**src/rtl/emesh_pkg.sv**
```systemverilog
// Shared eMesh / AXI definitions for the eMesh-to-AXI bridge.
// Contents: eMesh packet field offsets and widths, the datamode enum, and the
// AXI constants used by the master write path.
package emesh_pkg;

   // eMesh packet layout
   localparam int unsigned PKT_W        = 104;
   localparam int unsigned PKT_WRITE    = 0;
   localparam int unsigned PKT_MODE_LSB = 1;
   localparam int unsigned PKT_MODE_W   = 2;
   localparam int unsigned PKT_CTRL_LSB = 3;
   localparam int unsigned PKT_CTRL_W   = 5;
   localparam int unsigned PKT_DST_LSB  = 8;
   localparam int unsigned PKT_DATA_LSB = 40;
   localparam int unsigned PKT_SRC_LSB  = 72;
   localparam int unsigned ADDR_W       = 32;
   localparam int unsigned DATA_W       = 32;

   typedef enum logic [1:0] {
      DmByte   = 2'd0,
      DmHalf   = 2'd1,
      DmWord   = 2'd2,
      DmDouble = 2'd3
   } datamode_e;

   // AXI constants
   localparam logic [1:0] BURST_INCR = 2'b01;
   localparam logic [1:0] RESP_OKAY  = 2'b00;
   localparam logic [3:0] AW_CACHE   = 4'b0011;
   localparam logic [2:0] AW_PROT    = 3'b000;
   localparam logic       AW_LOCK    = 1'b0;
   localparam logic [3:0] AW_QOS     = 4'b0000;

endpackage

```
**src/rtl/emesh_wr_lane.sv**
```systemverilog
// Byte-lane formatter: places a 32-bit eMesh value onto the 32-bit AXI data bus.
// Ports:
//   mode_i    datamode of the packet
//   addr_i    low two bits of the destination address
//   value_i   32-bit value from the packet
//   wdata_o   replicated write data
//   wstrb_o   byte strobes
//   awsize_o  AXI transfer size
module emesh_wr_lane
   import emesh_pkg::*;
(
   input  datamode_e   mode_i,
   input  logic [1:0]  addr_i,
   input  logic [31:0] value_i,
   output logic [31:0] wdata_o,
   output logic [3:0]  wstrb_o,
   output logic [2:0]  awsize_o
);

   always_comb begin
      wdata_o  = value_i;
      wstrb_o  = 4'hF;
      awsize_o = 3'd2;
      case (mode_i)
         DmByte: begin
            wdata_o  = {4{value_i[7:0]}};
            wstrb_o  = 4'b0001 << addr_i;
            awsize_o = 3'd0;
         end
         DmHalf: begin
            wdata_o  = {2{value_i[15:0]}};
            wstrb_o  = 4'b0011 << {addr_i[1], 1'b0};
            awsize_o = 3'd1;
         end
         default: begin
            // word and doubleword beats use the full bus
            wdata_o  = value_i;
            wstrb_o  = 4'hF;
            awsize_o = 3'd2;
         end
      endcase
   end

endmodule

```
**src/rtl/emaxi_write.sv**
```systemverilog
// AXI4 master write engine: issues one eMesh write packet at a time as a single
// AXI write transaction (AW/W/B). Doubleword packets become a 2-beat INCR burst.
// Ports:
//   clk, rst               clock, asynchronous active-high reset
//   wr_access, wr_packet   eMesh write request; wr_wait is backpressure
//   m_axi_aw*              AW channel (master)
//   m_axi_w*               W channel (master)
//   m_axi_b*               B channel (bid ignored)
//   wr_err                 sticky error, set by any non-OKAY response
module emaxi_write
   import emesh_pkg::*;
#(
   parameter logic [11:0] ID = 12'h000,
   parameter int unsigned PW = 104
) (
   input  logic          clk,
   input  logic          rst,
   input  logic          wr_access,
   input  logic [PW-1:0] wr_packet,
   output logic          wr_wait,
   output logic [11:0]   m_axi_awid,
   output logic [31:0]   m_axi_awaddr,
   output logic [7:0]    m_axi_awlen,
   output logic [2:0]    m_axi_awsize,
   output logic [1:0]    m_axi_awburst,
   output logic [3:0]    m_axi_awcache,
   output logic          m_axi_awlock,
   output logic [2:0]    m_axi_awprot,
   output logic [3:0]    m_axi_awqos,
   output logic          m_axi_awvalid,
   input  logic          m_axi_awready,
   output logic [11:0]   m_axi_wid,
   output logic [31:0]   m_axi_wdata,
   output logic [3:0]    m_axi_wstrb,
   output logic          m_axi_wlast,
   output logic          m_axi_wvalid,
   input  logic          m_axi_wready,
   input  logic [11:0]   m_axi_bid,
   input  logic [1:0]    m_axi_bresp,
   input  logic          m_axi_bvalid,
   output logic          m_axi_bready,
   output logic          wr_err
);

   typedef enum logic [1:0] {StIdle, StBusy, StWaitB} state_e;

   state_e      state_q, state_d;
   logic        awvalid_q, awvalid_d;
   logic        wvalid_q, wvalid_d;
   logic        bready_q, bready_d;
   logic        wr_wait_q, wr_wait_d;
   logic        wr_err_q, wr_err_d;
   logic        aw_done_q, aw_done_d;
   logic        w_done_q, w_done_d;
   logic [31:0] awaddr_q, awaddr_d;
   logic [7:0]  awlen_q, awlen_d;
   logic [2:0]  awsize_q, awsize_d;
   logic [31:0] wdata_q, wdata_d;
   logic [3:0]  wstrb_q, wstrb_d;
   logic        wlast_q, wlast_d;
   logic [31:0] src_q, src_d;

   datamode_e   pkt_mode;
   logic [31:0] lane_wdata;
   logic [3:0]  lane_wstrb;
   logic [2:0]  lane_awsize;
   logic        aw_hs, w_hs, b_hs;
   logic        unused_bits;

   assign pkt_mode    = datamode_e'(wr_packet[PKT_MODE_LSB +: PKT_MODE_W]);
   // write bit, ctrlmode and bid carry no meaning for this engine
   assign unused_bits = ^{m_axi_bid, wr_packet[PKT_WRITE],
                          wr_packet[PKT_CTRL_LSB +: PKT_CTRL_W]};

   emesh_wr_lane u_lane (
      .mode_i   (pkt_mode),
      .addr_i   (wr_packet[PKT_DST_LSB +: 2]),
      .value_i  (wr_packet[PKT_DATA_LSB +: DATA_W]),
      .wdata_o  (lane_wdata),
      .wstrb_o  (lane_wstrb),
      .awsize_o (lane_awsize)
   );

   assign aw_hs = awvalid_q & m_axi_awready;
   assign w_hs  = wvalid_q & m_axi_wready;
   assign b_hs  = bready_q & m_axi_bvalid;

   always_comb begin
      state_d   = state_q;
      awvalid_d = awvalid_q;
      wvalid_d  = wvalid_q;
      bready_d  = bready_q;
      wr_err_d  = wr_err_q;
      aw_done_d = aw_done_q;
      w_done_d  = w_done_q;
      awaddr_d  = awaddr_q;
      awlen_d   = awlen_q;
      awsize_d  = awsize_q;
      wdata_d   = wdata_q;
      wstrb_d   = wstrb_q;
      wlast_d   = wlast_q;
      src_d     = src_q;

      case (state_q)
         StIdle: begin
            if (wr_access && !wr_wait_q) begin
               awaddr_d  = wr_packet[PKT_DST_LSB +: ADDR_W];
               awsize_d  = lane_awsize;
               wdata_d   = lane_wdata;
               wstrb_d   = lane_wstrb;
               awlen_d   = (pkt_mode == DmDouble) ? 8'd1 : 8'd0;
               wlast_d   = (pkt_mode != DmDouble);
               src_d     = wr_packet[PKT_SRC_LSB +: ADDR_W];
               awvalid_d = 1'b1;
               wvalid_d  = 1'b1;
               aw_done_d = 1'b0;
               w_done_d  = 1'b0;
               state_d   = StBusy;
            end
         end
         StBusy: begin
            if (aw_hs) begin
               awvalid_d = 1'b0;
               aw_done_d = 1'b1;
            end
            if (w_hs) begin
               if (wlast_q) begin
                  wvalid_d = 1'b0;
                  w_done_d = 1'b1;
               end else begin
                  // second doubleword beat carries srcaddr
                  wdata_d = src_q;
                  wstrb_d = 4'hF;
                  wlast_d = 1'b1;
               end
            end
            if ((aw_done_q || aw_hs) && (w_done_q || (w_hs && wlast_q))) begin
               bready_d = 1'b1;
               state_d  = StWaitB;
            end
         end
         StWaitB: begin
            if (b_hs) begin
               bready_d = 1'b0;
               if (m_axi_bresp != RESP_OKAY) begin
                  wr_err_d = 1'b1;
               end
               state_d = StIdle;
            end
         end
         default: state_d = StIdle;
      endcase

      wr_wait_d = (state_d != StIdle);
   end

   always_ff @(posedge clk or posedge rst) begin
      if (rst) begin
         state_q   <= StIdle;
         awvalid_q <= 1'b0;
         wvalid_q  <= 1'b0;
         bready_q  <= 1'b0;
         wr_wait_q <= 1'b0;
         wr_err_q  <= 1'b0;
         aw_done_q <= 1'b0;
         w_done_q  <= 1'b0;
         awaddr_q  <= '0;
         awlen_q   <= '0;
         awsize_q  <= '0;
         wdata_q   <= '0;
         wstrb_q   <= '0;
         wlast_q   <= 1'b0;
         src_q     <= '0;
      end else begin
         state_q   <= state_d;
         awvalid_q <= awvalid_d;
         wvalid_q  <= wvalid_d;
         bready_q  <= bready_d;
         wr_wait_q <= wr_wait_d;
         wr_err_q  <= wr_err_d;
         aw_done_q <= aw_done_d;
         w_done_q  <= w_done_d;
         awaddr_q  <= awaddr_d;
         awlen_q   <= awlen_d;
         awsize_q  <= awsize_d;
         wdata_q   <= wdata_d;
         wstrb_q   <= wstrb_d;
         wlast_q   <= wlast_d;
         src_q     <= src_d;
      end
   end

   assign wr_wait       = wr_wait_q;
   assign wr_err        = wr_err_q;
   assign m_axi_awid    = ID;
   assign m_axi_awaddr  = awaddr_q;
   assign m_axi_awlen   = awlen_q;
   assign m_axi_awsize  = awsize_q;
   assign m_axi_awburst = BURST_INCR;
   assign m_axi_awcache = AW_CACHE;
   assign m_axi_awlock  = AW_LOCK;
   assign m_axi_awprot  = AW_PROT;
   assign m_axi_awqos   = AW_QOS;
   assign m_axi_awvalid = awvalid_q;
   assign m_axi_wid     = ID;
   assign m_axi_wdata   = wdata_q;
   assign m_axi_wstrb   = wstrb_q;
   assign m_axi_wlast   = wlast_q;
   assign m_axi_wvalid  = wvalid_q;
   assign m_axi_bready  = bready_q;

endmodule

```
**config.mk**
```make
export PLATFORM = asap7
export DESIGN_NAME = emaxi_write
export DESIGN_NICKNAME = d
export VERILOG_FILES = /design/src/rtl/emesh_pkg.sv /design/src/rtl/emesh_wr_lane.sv /design/src/rtl/emaxi_write.sv
export SDC_FILE = /design/constraint.sdc
export NUM_CORES = 1
export LEC_CHECK = 0
export BUFFER_PORTS_ARGS = -buffer_cell BUFx2_ASAP7_75t_R
export CORE_MARGIN = 1
export CORE_UTILIZATION = 55
export CORNER = BC
export DETAILED_ROUTE_END_ITERATION = 8
export PLACE_DENSITY = 0.92
export SYNTH_ARGS = -nofsm -noshare
export SYNTH_HDL_FRONTEND = slang
export SYNTH_SLANG_ARGS = --single-unit
```
**constraint.sdc**
```tcl
# times in ps, capacitances in fF
create_clock -name clk -period 480 [get_ports clk]
set_input_delay 0 -clock clk [delete_from_list [all_inputs] [get_ports clk]]
set_output_delay 0 -clock clk [all_outputs]
set_load 1 [all_outputs]
```
==> flow_summary.json, run 1 <==
{
  "run_status": "complete, but fails checks",
  "violations": "negative hold slack",
  "setup_tns_ps": 0,
  "postCtsHoldBufs": 199,
  "wl_per_cell_um": 2.31,
  "diodes": 0,
  "n_fill_cell": 473,
  "grt_pass1_wl_um": 3570,
  "grt_use_m3_pct": 28.4,
  "setup_violations": 0,
  "dp.cells": 956,
  "ff_latch_area_um2": 42.8,
  "cap_viol_max_count": 0,
  "dp_hpwl_um": 1440,
  "drive_gt1_share_pct": 57.8,
  "maxSlewHeadroom_pct": 11.4,
  "cp.arrival_ps": 427,
  "seq_area_frac_synth_pct": 50.7,
  "fmax_ghz": 2.70,
  "clock_sinks": 113,
  "rsz0062_at_grt": "false",
  "numCtsBuffers": 17,
  "area_growth_syn_to_layout_pct": 60.7,
  "cts_setup_buffers": 0,
  "drt_first_pass_iters": 4,
  "worst_setup_path_end_kind": "flop",
  "reg2reg_slack_ps": 110,
  "crit_family": "simple AND/OR/NAND/NOR gates",
  "cts_max_level": 4,
  "wl_um": 3200,
  "ys_warn_count": 1,
  "final_cell_area_um2": 136,
  "final_nets": 1408,
  "placed_area_um2": 101,
  "crit_path_max_incr_delay_ps": 95,
  "clockBufferDepth": 2,
  "final_hold_viol_count": 2,
  "finalCriticalPeriod_ps": 370,
  "cts_tree": "built",
  "drc_errors": 0,
  "grt_max_degree": 78,
  "skew_ps": 3.62,
  "root_buffer": "BUFx4",
  "synth_seq_cells": 113,
  "cts-resized-gates": 0,
  "hold_class": "in -> async",
  "die_area_um2": 207,
  "path_max_fanout": 26,
  "io_pins": 247,
  "synthCells": 606,
  "worst_pin_slew_ps": 284,
  "die_w_um": 14.4,
  "instances_no_fill": 1384,
  "port_buffers": 182,
  "drtIter0Drc": 332,
  "via_per_inst": 6.72,
  "gp_congestion": 0.581,
  "final_util_pct": 90.4,
  "clkTransAtPathRegs_ps": 10,
  "initial_core_util_pct": 56.3,
  "grt.m2_usage_pct": 26.7,
  "grt_pass1_vias": 7416,
  "drt.antenna.violating_nets": 0,
  "synthDistinctLibCells": 28,
  "crit_chain": "INVx2, OR4x2, NAND2x1, BUFx3, AOI22x1, BUFx2",
  "irDropWorstVdd_uv": 5660,
  "die_y_um": 14.4,
  "crit_slowest_cell": "NAND2x1",
  "drv_slew": 0,
  "grt_usage_pct": 13.4,
  "avgSynthCellArea_um2": 0.139,
  "gr-total-overflow": 0,
  "fin_crit_sh_pct": 77.2,
  "synth_area_um2": 84.5,
  "start_kind": "flop",
  "grt.busiest_layer": "M3",
  "hold_ws_ps": -7.58,
  "fp.coreArea_um2": 150,
  "power_density_nw_per_um2": 17900,
  "path_class": "reg -> reg",
  "multi_input_area_um2": 30.3,
  "placementRows": 45,
  "grtUsagem4_pct": 4.62,
  "crit_required_ps": 536,
  "leakage_nw": 68.6,
  "vias": 9306,
  "path_buf_inv": 3,
  "clk_latency_ps": 61
}
-- synth_stat cells --
| master | number | share of area (%) |
|---|---|---|
| OAI21x1 | 1 | 0.14 |
| AO22x1 | 16 | 2.5 |
| OR4x1 | 2 | 0.24 |
| INVx2 | 3 | 0.21 |
| TIEHIx1 | 1 | 0.052 |
| AOI22x1 | 19 | 3.3 |
| NAND2x1 | 37 | 3.8 |
| INVx1 | 110 | 5.7 |
| AND2x2 | 3 | 0.31 |
| OR3x1 | 3 | 0.31 |
| TIELOx1 | 1 | 0.052 |
| OA211x2 | 1 | 0.14 |
| NOR2x1 | 3 | 0.31 |
| AND4x1 | 10 | 1.2 |
| BUFx3 | 3 | 0.31 |
| BUFx4f | 2 | 0.28 |
| AND3x1 | 5 | 0.52 |
| OR2x2 | 49 | 5.1 |
| DFFASRHQNx1 | 113 | 51 |
| OAI22x1 | 1 | 0.17 |
| AO221x1 | 8 | 1.4 |
| BUFx6f | 1 | 0.17 |
| BUFx2 | 78 | 6.7 |
| OA21x2 | 74 | 8.9 |
| AO21x1 | 34 | 3.5 |
| AOI21x1 | 2 | 0.28 |
| AO211x2 | 1 | 0.28 |
| AO32x1 | 25 | 3.4 |
-- worst reg2reg max path, delay by kind of cell, from the launching register on --
family / cells / stage delay, ps
AOI/OAI and AO/OA: 1 / 15
buffers and inverters: 3 / 92
DFF: 1 / 89
and+or+nand+nor: 2 / 170
-- per-stage QoR --
step	worst slack (ps)	total power, mW
3_3_place_gp	150	1.63
6_report	110	2.43
4_1_cts	137	2.25
5_1_grt	105	2.48
2_1_floorplan	271	1.45
3_5_place_dp	148	1.65
-- cell usage in the layout (no fill, tap or decap), types with 2 or more instances in the layout --
| cell type | instances |
|---|---|
| OA21x2 | 74 |
| NOR2x1 | 3 |
| NAND2x1 | 37 |
| AOI22x1 | 19 |
| TIELOx1 | 43 |
| TIEHIx1 | 116 |
| AND3x1 | 5 |
| AOI21x1 | 2 |
| DFFASRHQNx1 | 113 |
| AND4x1 | 10 |
| INVx1 | 109 |
| OR2x2 | 49 |
| BUFx12 | 3 |
| BUFx2 | 582 |
| OR3x1 | 3 |
| INVx2 | 4 |
| BUFx3 | 5 |
| AO221x1 | 8 |
| BUFx8 | 6 |
| AND2x2 | 3 |
| AO21x1 | 34 |
| BUFx10 | 16 |
| AO22x1 | 16 |
| AO32x1 | 25 |
-- area by class of cell --
cell class	count	share of cell area, %
repair buffers	586	31.5
clock buffers	27	3.82
clock inverters	2	0.118
inverters	113	3.68
well taps	90	1.93
flip-flops and latches	113	31.5
multi-input cells	294	22.3
tie cells	159	5.12
-- report_power, final --
part | total (mW) | internal (mW) | leakage (nW) | switching (mW)
Sequential | 0.753 | 0.632 | 13.7 | 0.121
Clock | 0.448 | 0.299 | 4.96 | 0.149
Combinational | 1.23 | 0.683 | 49.9 | 0.548
-- metal layers --
layer / part of all wire (%) / vias up / wire length, µm
M7: 0.094 / - / 3
M6: 0 / 2 / 0
M5: 8.4 / 4 / 268
M4: 15 / 292 / 473
M3: 53 / 1210 / 1690
M2: 24 / 4656 / 764
M1: - / 3142 / -
-- registers in the layout, summed over array words and instances (netlist names) --
register	flops
m_axi_awaddr	32
m_axi_wdata	32
src_q	32
m_axi_wstrb	4
m_axi_awsize	2
state_q	2
aw_done_q	1
m_axi_awlen	1
m_axi_awvalid	1
m_axi_bready	1
m_axi_wlast	1
m_axi_wvalid	1
w_done_q	1
wr_err	1
wr_wait	1
-- path summary, 6_finish.rpt --
check / cells past startpoint / start / to
setup reg to reg: 6 / state_q[1]$_DFF_PP0_ / m_axi_wdata[21]$_DFFE_PP0P_
setup / recovery: 6 / state_q[1]$_DFF_PP0_ / m_axi_wdata[21]$_DFFE_PP0P_
hold / removal: 3 / rst / m_axi_awaddr[7]$_DFFE_PP0P_
min in group clk: 6 / wr_packet[93] / src_q[21]$_DFFE_PP0P_
hold reg to reg: 1 / m_axi_wstrb[3]$_DFFE_PP0P_ / m_axi_wstrb[3]$_DFFE_PP0P_
max in group asynchronous: 4 / rst / m_axi_awaddr[24]$_DFFE_PP0P_
-- cells by family (layout without fill, tap and decap cells) --
group	count (synthesis)	in the layout	synth area share, %
AOI/OAI and AO/OA	182	182	24.0
buffers and inverters	197	728	13.4
DFF	113	113	50.7
other	2	159	0.103
and+or+nand+nor	112	112	11.8
No activity file was read; power rests on OpenSTA's default activity.
==> run 2, diff against run 1 <==
- ABC_AREA: not set -> 1
- CORE_UTILIZATION: 55 -> 47
- PLACE_DENSITY: 0.92 -> 0.84
- clock period: 480 -> 310 ps (I/O delays scaled with it)
==> run 2 against run 1 <==
  * The run now ends clean
  * Setup slack lost 73 ps
  * Clock skew shrank 0.61 ps
  * Sequential share of layout area decreased by 2.1 points
  * Die area increased by 22%
  * Routed wire length decreased by 11%
  * Clock power increased by 55%
==> flow_summary.json, run 2 <==
{
  "seq_area_frac_synth_pct": 47.0,
  "die_y_um": 15.9,
  "cts-resized-gates": 0,
  "gp_congestion": 0.567,
  "fp.coreArea_um2": 191,
  "final_util_pct": 76.2,
  "dp.cells": 1045,
  "worst_setup_path_end_kind": "flop",
  "synth_seq_cells": 113,
  "rsz0062_at_grt": "false",
  "hold_class": "in -> reg",
  "route.m3.wl_um": 1460,
  "run_status": "finished, final reports clean",
  "crit_end": "src_q[1]$_DFFE_PP0P_",
  "netlist_top_cells_area": "DFFASRHQNx1 (47%), NOR2x1 (10%), AO21x1 (9.5%), OAI21x1 (7.3%), BUFx2 (5.0%)",
  "fmax_ghz": 3.65,
  "synthCells": 673,
  "drive_gt1_share_pct": 50.1,
  "crit_start": "state_q[0]$_DFF_PP0_",
  "routed.top_layer": "M5",
  "final_nets": 1518,
  "clockBufferDepth": 2,
  "skew_ps": 3.01,
  "crit_family": "flip-flops",
  "initial_core_util_pct": 47.7,
  "final_common_cell": "BUFx2",
  "leakage_nw": 88.3,
  "crit_required_ps": 355,
  "power_density_nw_per_um2": 9060,
  "path_class": "reg -> reg",
  "root_buffer": "BUFx4",
  "irDropWorstVdd_uv": 4030,
  "drt.antenna.violating_nets": 0,
  "synth_most_common_cell": "DFFASRHQNx1",
  "path_max_fanout": 136,
  "die_w_um": 15.9,
  "placementRows": 51,
  "synth_top_area_share_pct": 47.0,
  "crit_path_max_incr_delay_ps": 62,
  "grt_usage_pct": 10.9,
  "pre_cts_ws_ps": 68.3,
  "path_buf_inv": 2,
  "synth_area_um2": 91.2,
  "synthTopCellsByCount": "DFFASRHQNx1 (113), NOR2x1 (107), INVx1 (102)",
  "grt_pass1_vias": 7171,
  "grt_max_degree": 137,
  "clock_sinks": 113,
  "grt_pass1_wl_um": 3470,
  "synth-async-reset-ratio_pct": 100,
  "via_per_inst": 5.92,
  "setup_tns_ps": 0,
  "setup_violations": 0,
  "cp.arrival_ps": 319,
  "start_kind": "flop",
  "cts_setup_buffers": 0,
  "power.share.sequential_pct": 30.9,
  "wl_m2_um": 831,
  "internal_power_mw": 0.992,
  "avgSynthCellArea_um2": 0.135,
  "crit_cells": 6,
  "power_frac_clock_pct": 52.7,
  "die_area_um2": 254,
  "final_cell_mix": "BUFx2 (616), TIEHIx1 (116), DFFASRHQNx1 (113), NOR2x1 (106), INVx1 (101)",
  "placed_area_um2": 109,
  "numCtsBuffers": 17,
  "worst_pin_slew_ps": 241,
  "wl_per_cell_um": 1.88,
  "drtIter0Drc": 146,
  "maxSlewHeadroom_pct": 24.7,
  "worstReg2RegEnd": "src_q[1]$_DFFE_PP0P_",
  "pwr-share-comb_pct": 16.3,
  "yosys.area.top_type": "DFFASRHQNx1",
  "drc_errors": 0,
  "cts_tree": "built",
  "io_pins": 247,
  "final_cell_area_um2": 146,
  "cts_max_level": 4,
  "clk_latency_ps": 61,
  "final_hold_viol_count": 0,
  "vias": 8924,
  "cap_viol_max_count": 0,
  "finalCriticalPeriod_ps": 274,
  "port_buffers": 182,
  "rr_startpoint": "state_q[0]$_DFF_PP0_",
  "diodes": 0,
  "fin_crit_sh_pct": 88.3,
  "yosys_most_used_dff": "DFFASRHQNx1",
  "n_fill_cell": 781,
  "switching_share_pct": 24.8,
  "crit_slowest_cell": "DFFASRHQNx1",
  "reg2reg_slack_ps": 36,
  "final.setup.worst_slack_ps": 36.2,
  "postCtsHoldBufs": 219,
  "instances_no_fill": 1507,
  "wl_m4_um": 360,
  "power_switching_mw": 0.327,
  "crit_chain": "NAND2x1, NOR2x2, BUFx6f, NOR2x1, AO21x1, BUFx2",
  "clkTransAtPathRegs_ps": 10,
  "drt_first_pass_iters": 4,
  "area_growth_syn_to_layout_pct": 59.7,
  "wl_um": 2840,
  "dp_hpwl_um": 1500,
  "gr-total-overflow": 0,
  "drv_slew": 0,
  "reg2regPathDepth": 6,
  "synthDistinctLibCells": 22,
  "ys_warn_count": 1
}
-- run 2: how the worst min path moves through the flow --
stage | slack [ps] | cells past startpoint | to | startpoint
floorplan | 2 | 2 | wr_err$_DFFE_PP0P_ | m_axi_bresp[1]
global placement | 14 | 3 | wr_err$_DFFE_PP0P_ | m_axi_bresp[1]
detailed placement | 15 | 3 | wr_err$_DFFE_PP0P_ | m_axi_bresp[1]
CTS | -34 | 4 | m_axi_wdata[31]$_DFFE_PP0P_ | wr_packet[55]
global route | 0.09 | 6 | src_q[27]$_DFFE_PP0P_ | wr_packet[99]
finish | 1 | 6 | src_q[14]$_DFFE_PP0P_ | wr_packet[86]
-- run 2: tightest hold or removal path, delay by kind of cell --
family	cells	cell delay [ps]
AOI/OAI and AO/OA	1	13
buffers and inverters	5	59
-- run 2: layer usage --
layer / vias up / GRT usage, %
M7: - / 0
M6: 0 / 0
M5: 0 / 3.60
M4: 174 / 5.30
M3: 775 / 22.1
M2: 4664 / 22.5
M1: 3311 / -
-- run 2: metrics by stage --
stage | hold slack [ps] | power (mW)
floorplan | 1.91 | 0.500
global placement | 14.2 | 0.525
detailed placement | 14.8 | 0.525
CTS | -33.7 | 1.25
global route | 0.0932 | 1.35
finish | 1.14 | 1.32
-- run 2: logic make-up after synthesis --
family | Yosys count | share of synthesized area (%)
AND/OR/NAND/NOR | 201 | 21.3
AO/OA/AOI/OAI | 174 | 19.1
other | 2 | 0.0959
buffers and inverters | 183 | 12.5
flip-flops | 113 | 47.0
-- run 2: layout make-up --
| type | instances | area [µm²] | share of cell area (%) |
|---|---|---|---|
| multi-input combinational | 375 | 37.0 | 25.4 |
| tie | 159 | 6.95 | 4.78 |
| timing repair buffer | 623 | 45.8 | 31.5 |
| inverter | 105 | 4.65 | 3.19 |
| tap | 102 | 2.97 | 2.04 |
| clock inverter | 2 | 0.146 | 0.100 |
| sequential | 113 | 42.8 | 29.4 |
| clock buffer | 28 | 5.26 | 3.61 |
-- run 2: power by group through the flow --
stage | clock network (mW) | registers, mW | logic, mW
CTS | 0.694 | 0.408 | 0.150
finish | 0.695 | 0.408 | 0.215
detailed placement | 0 | 0.417 | 0.108
global route | 0.716 | 0.408 | 0.224
floorplan | 0 | 0.421 | 0.0787
global placement | 0 | 0.417 | 0.108
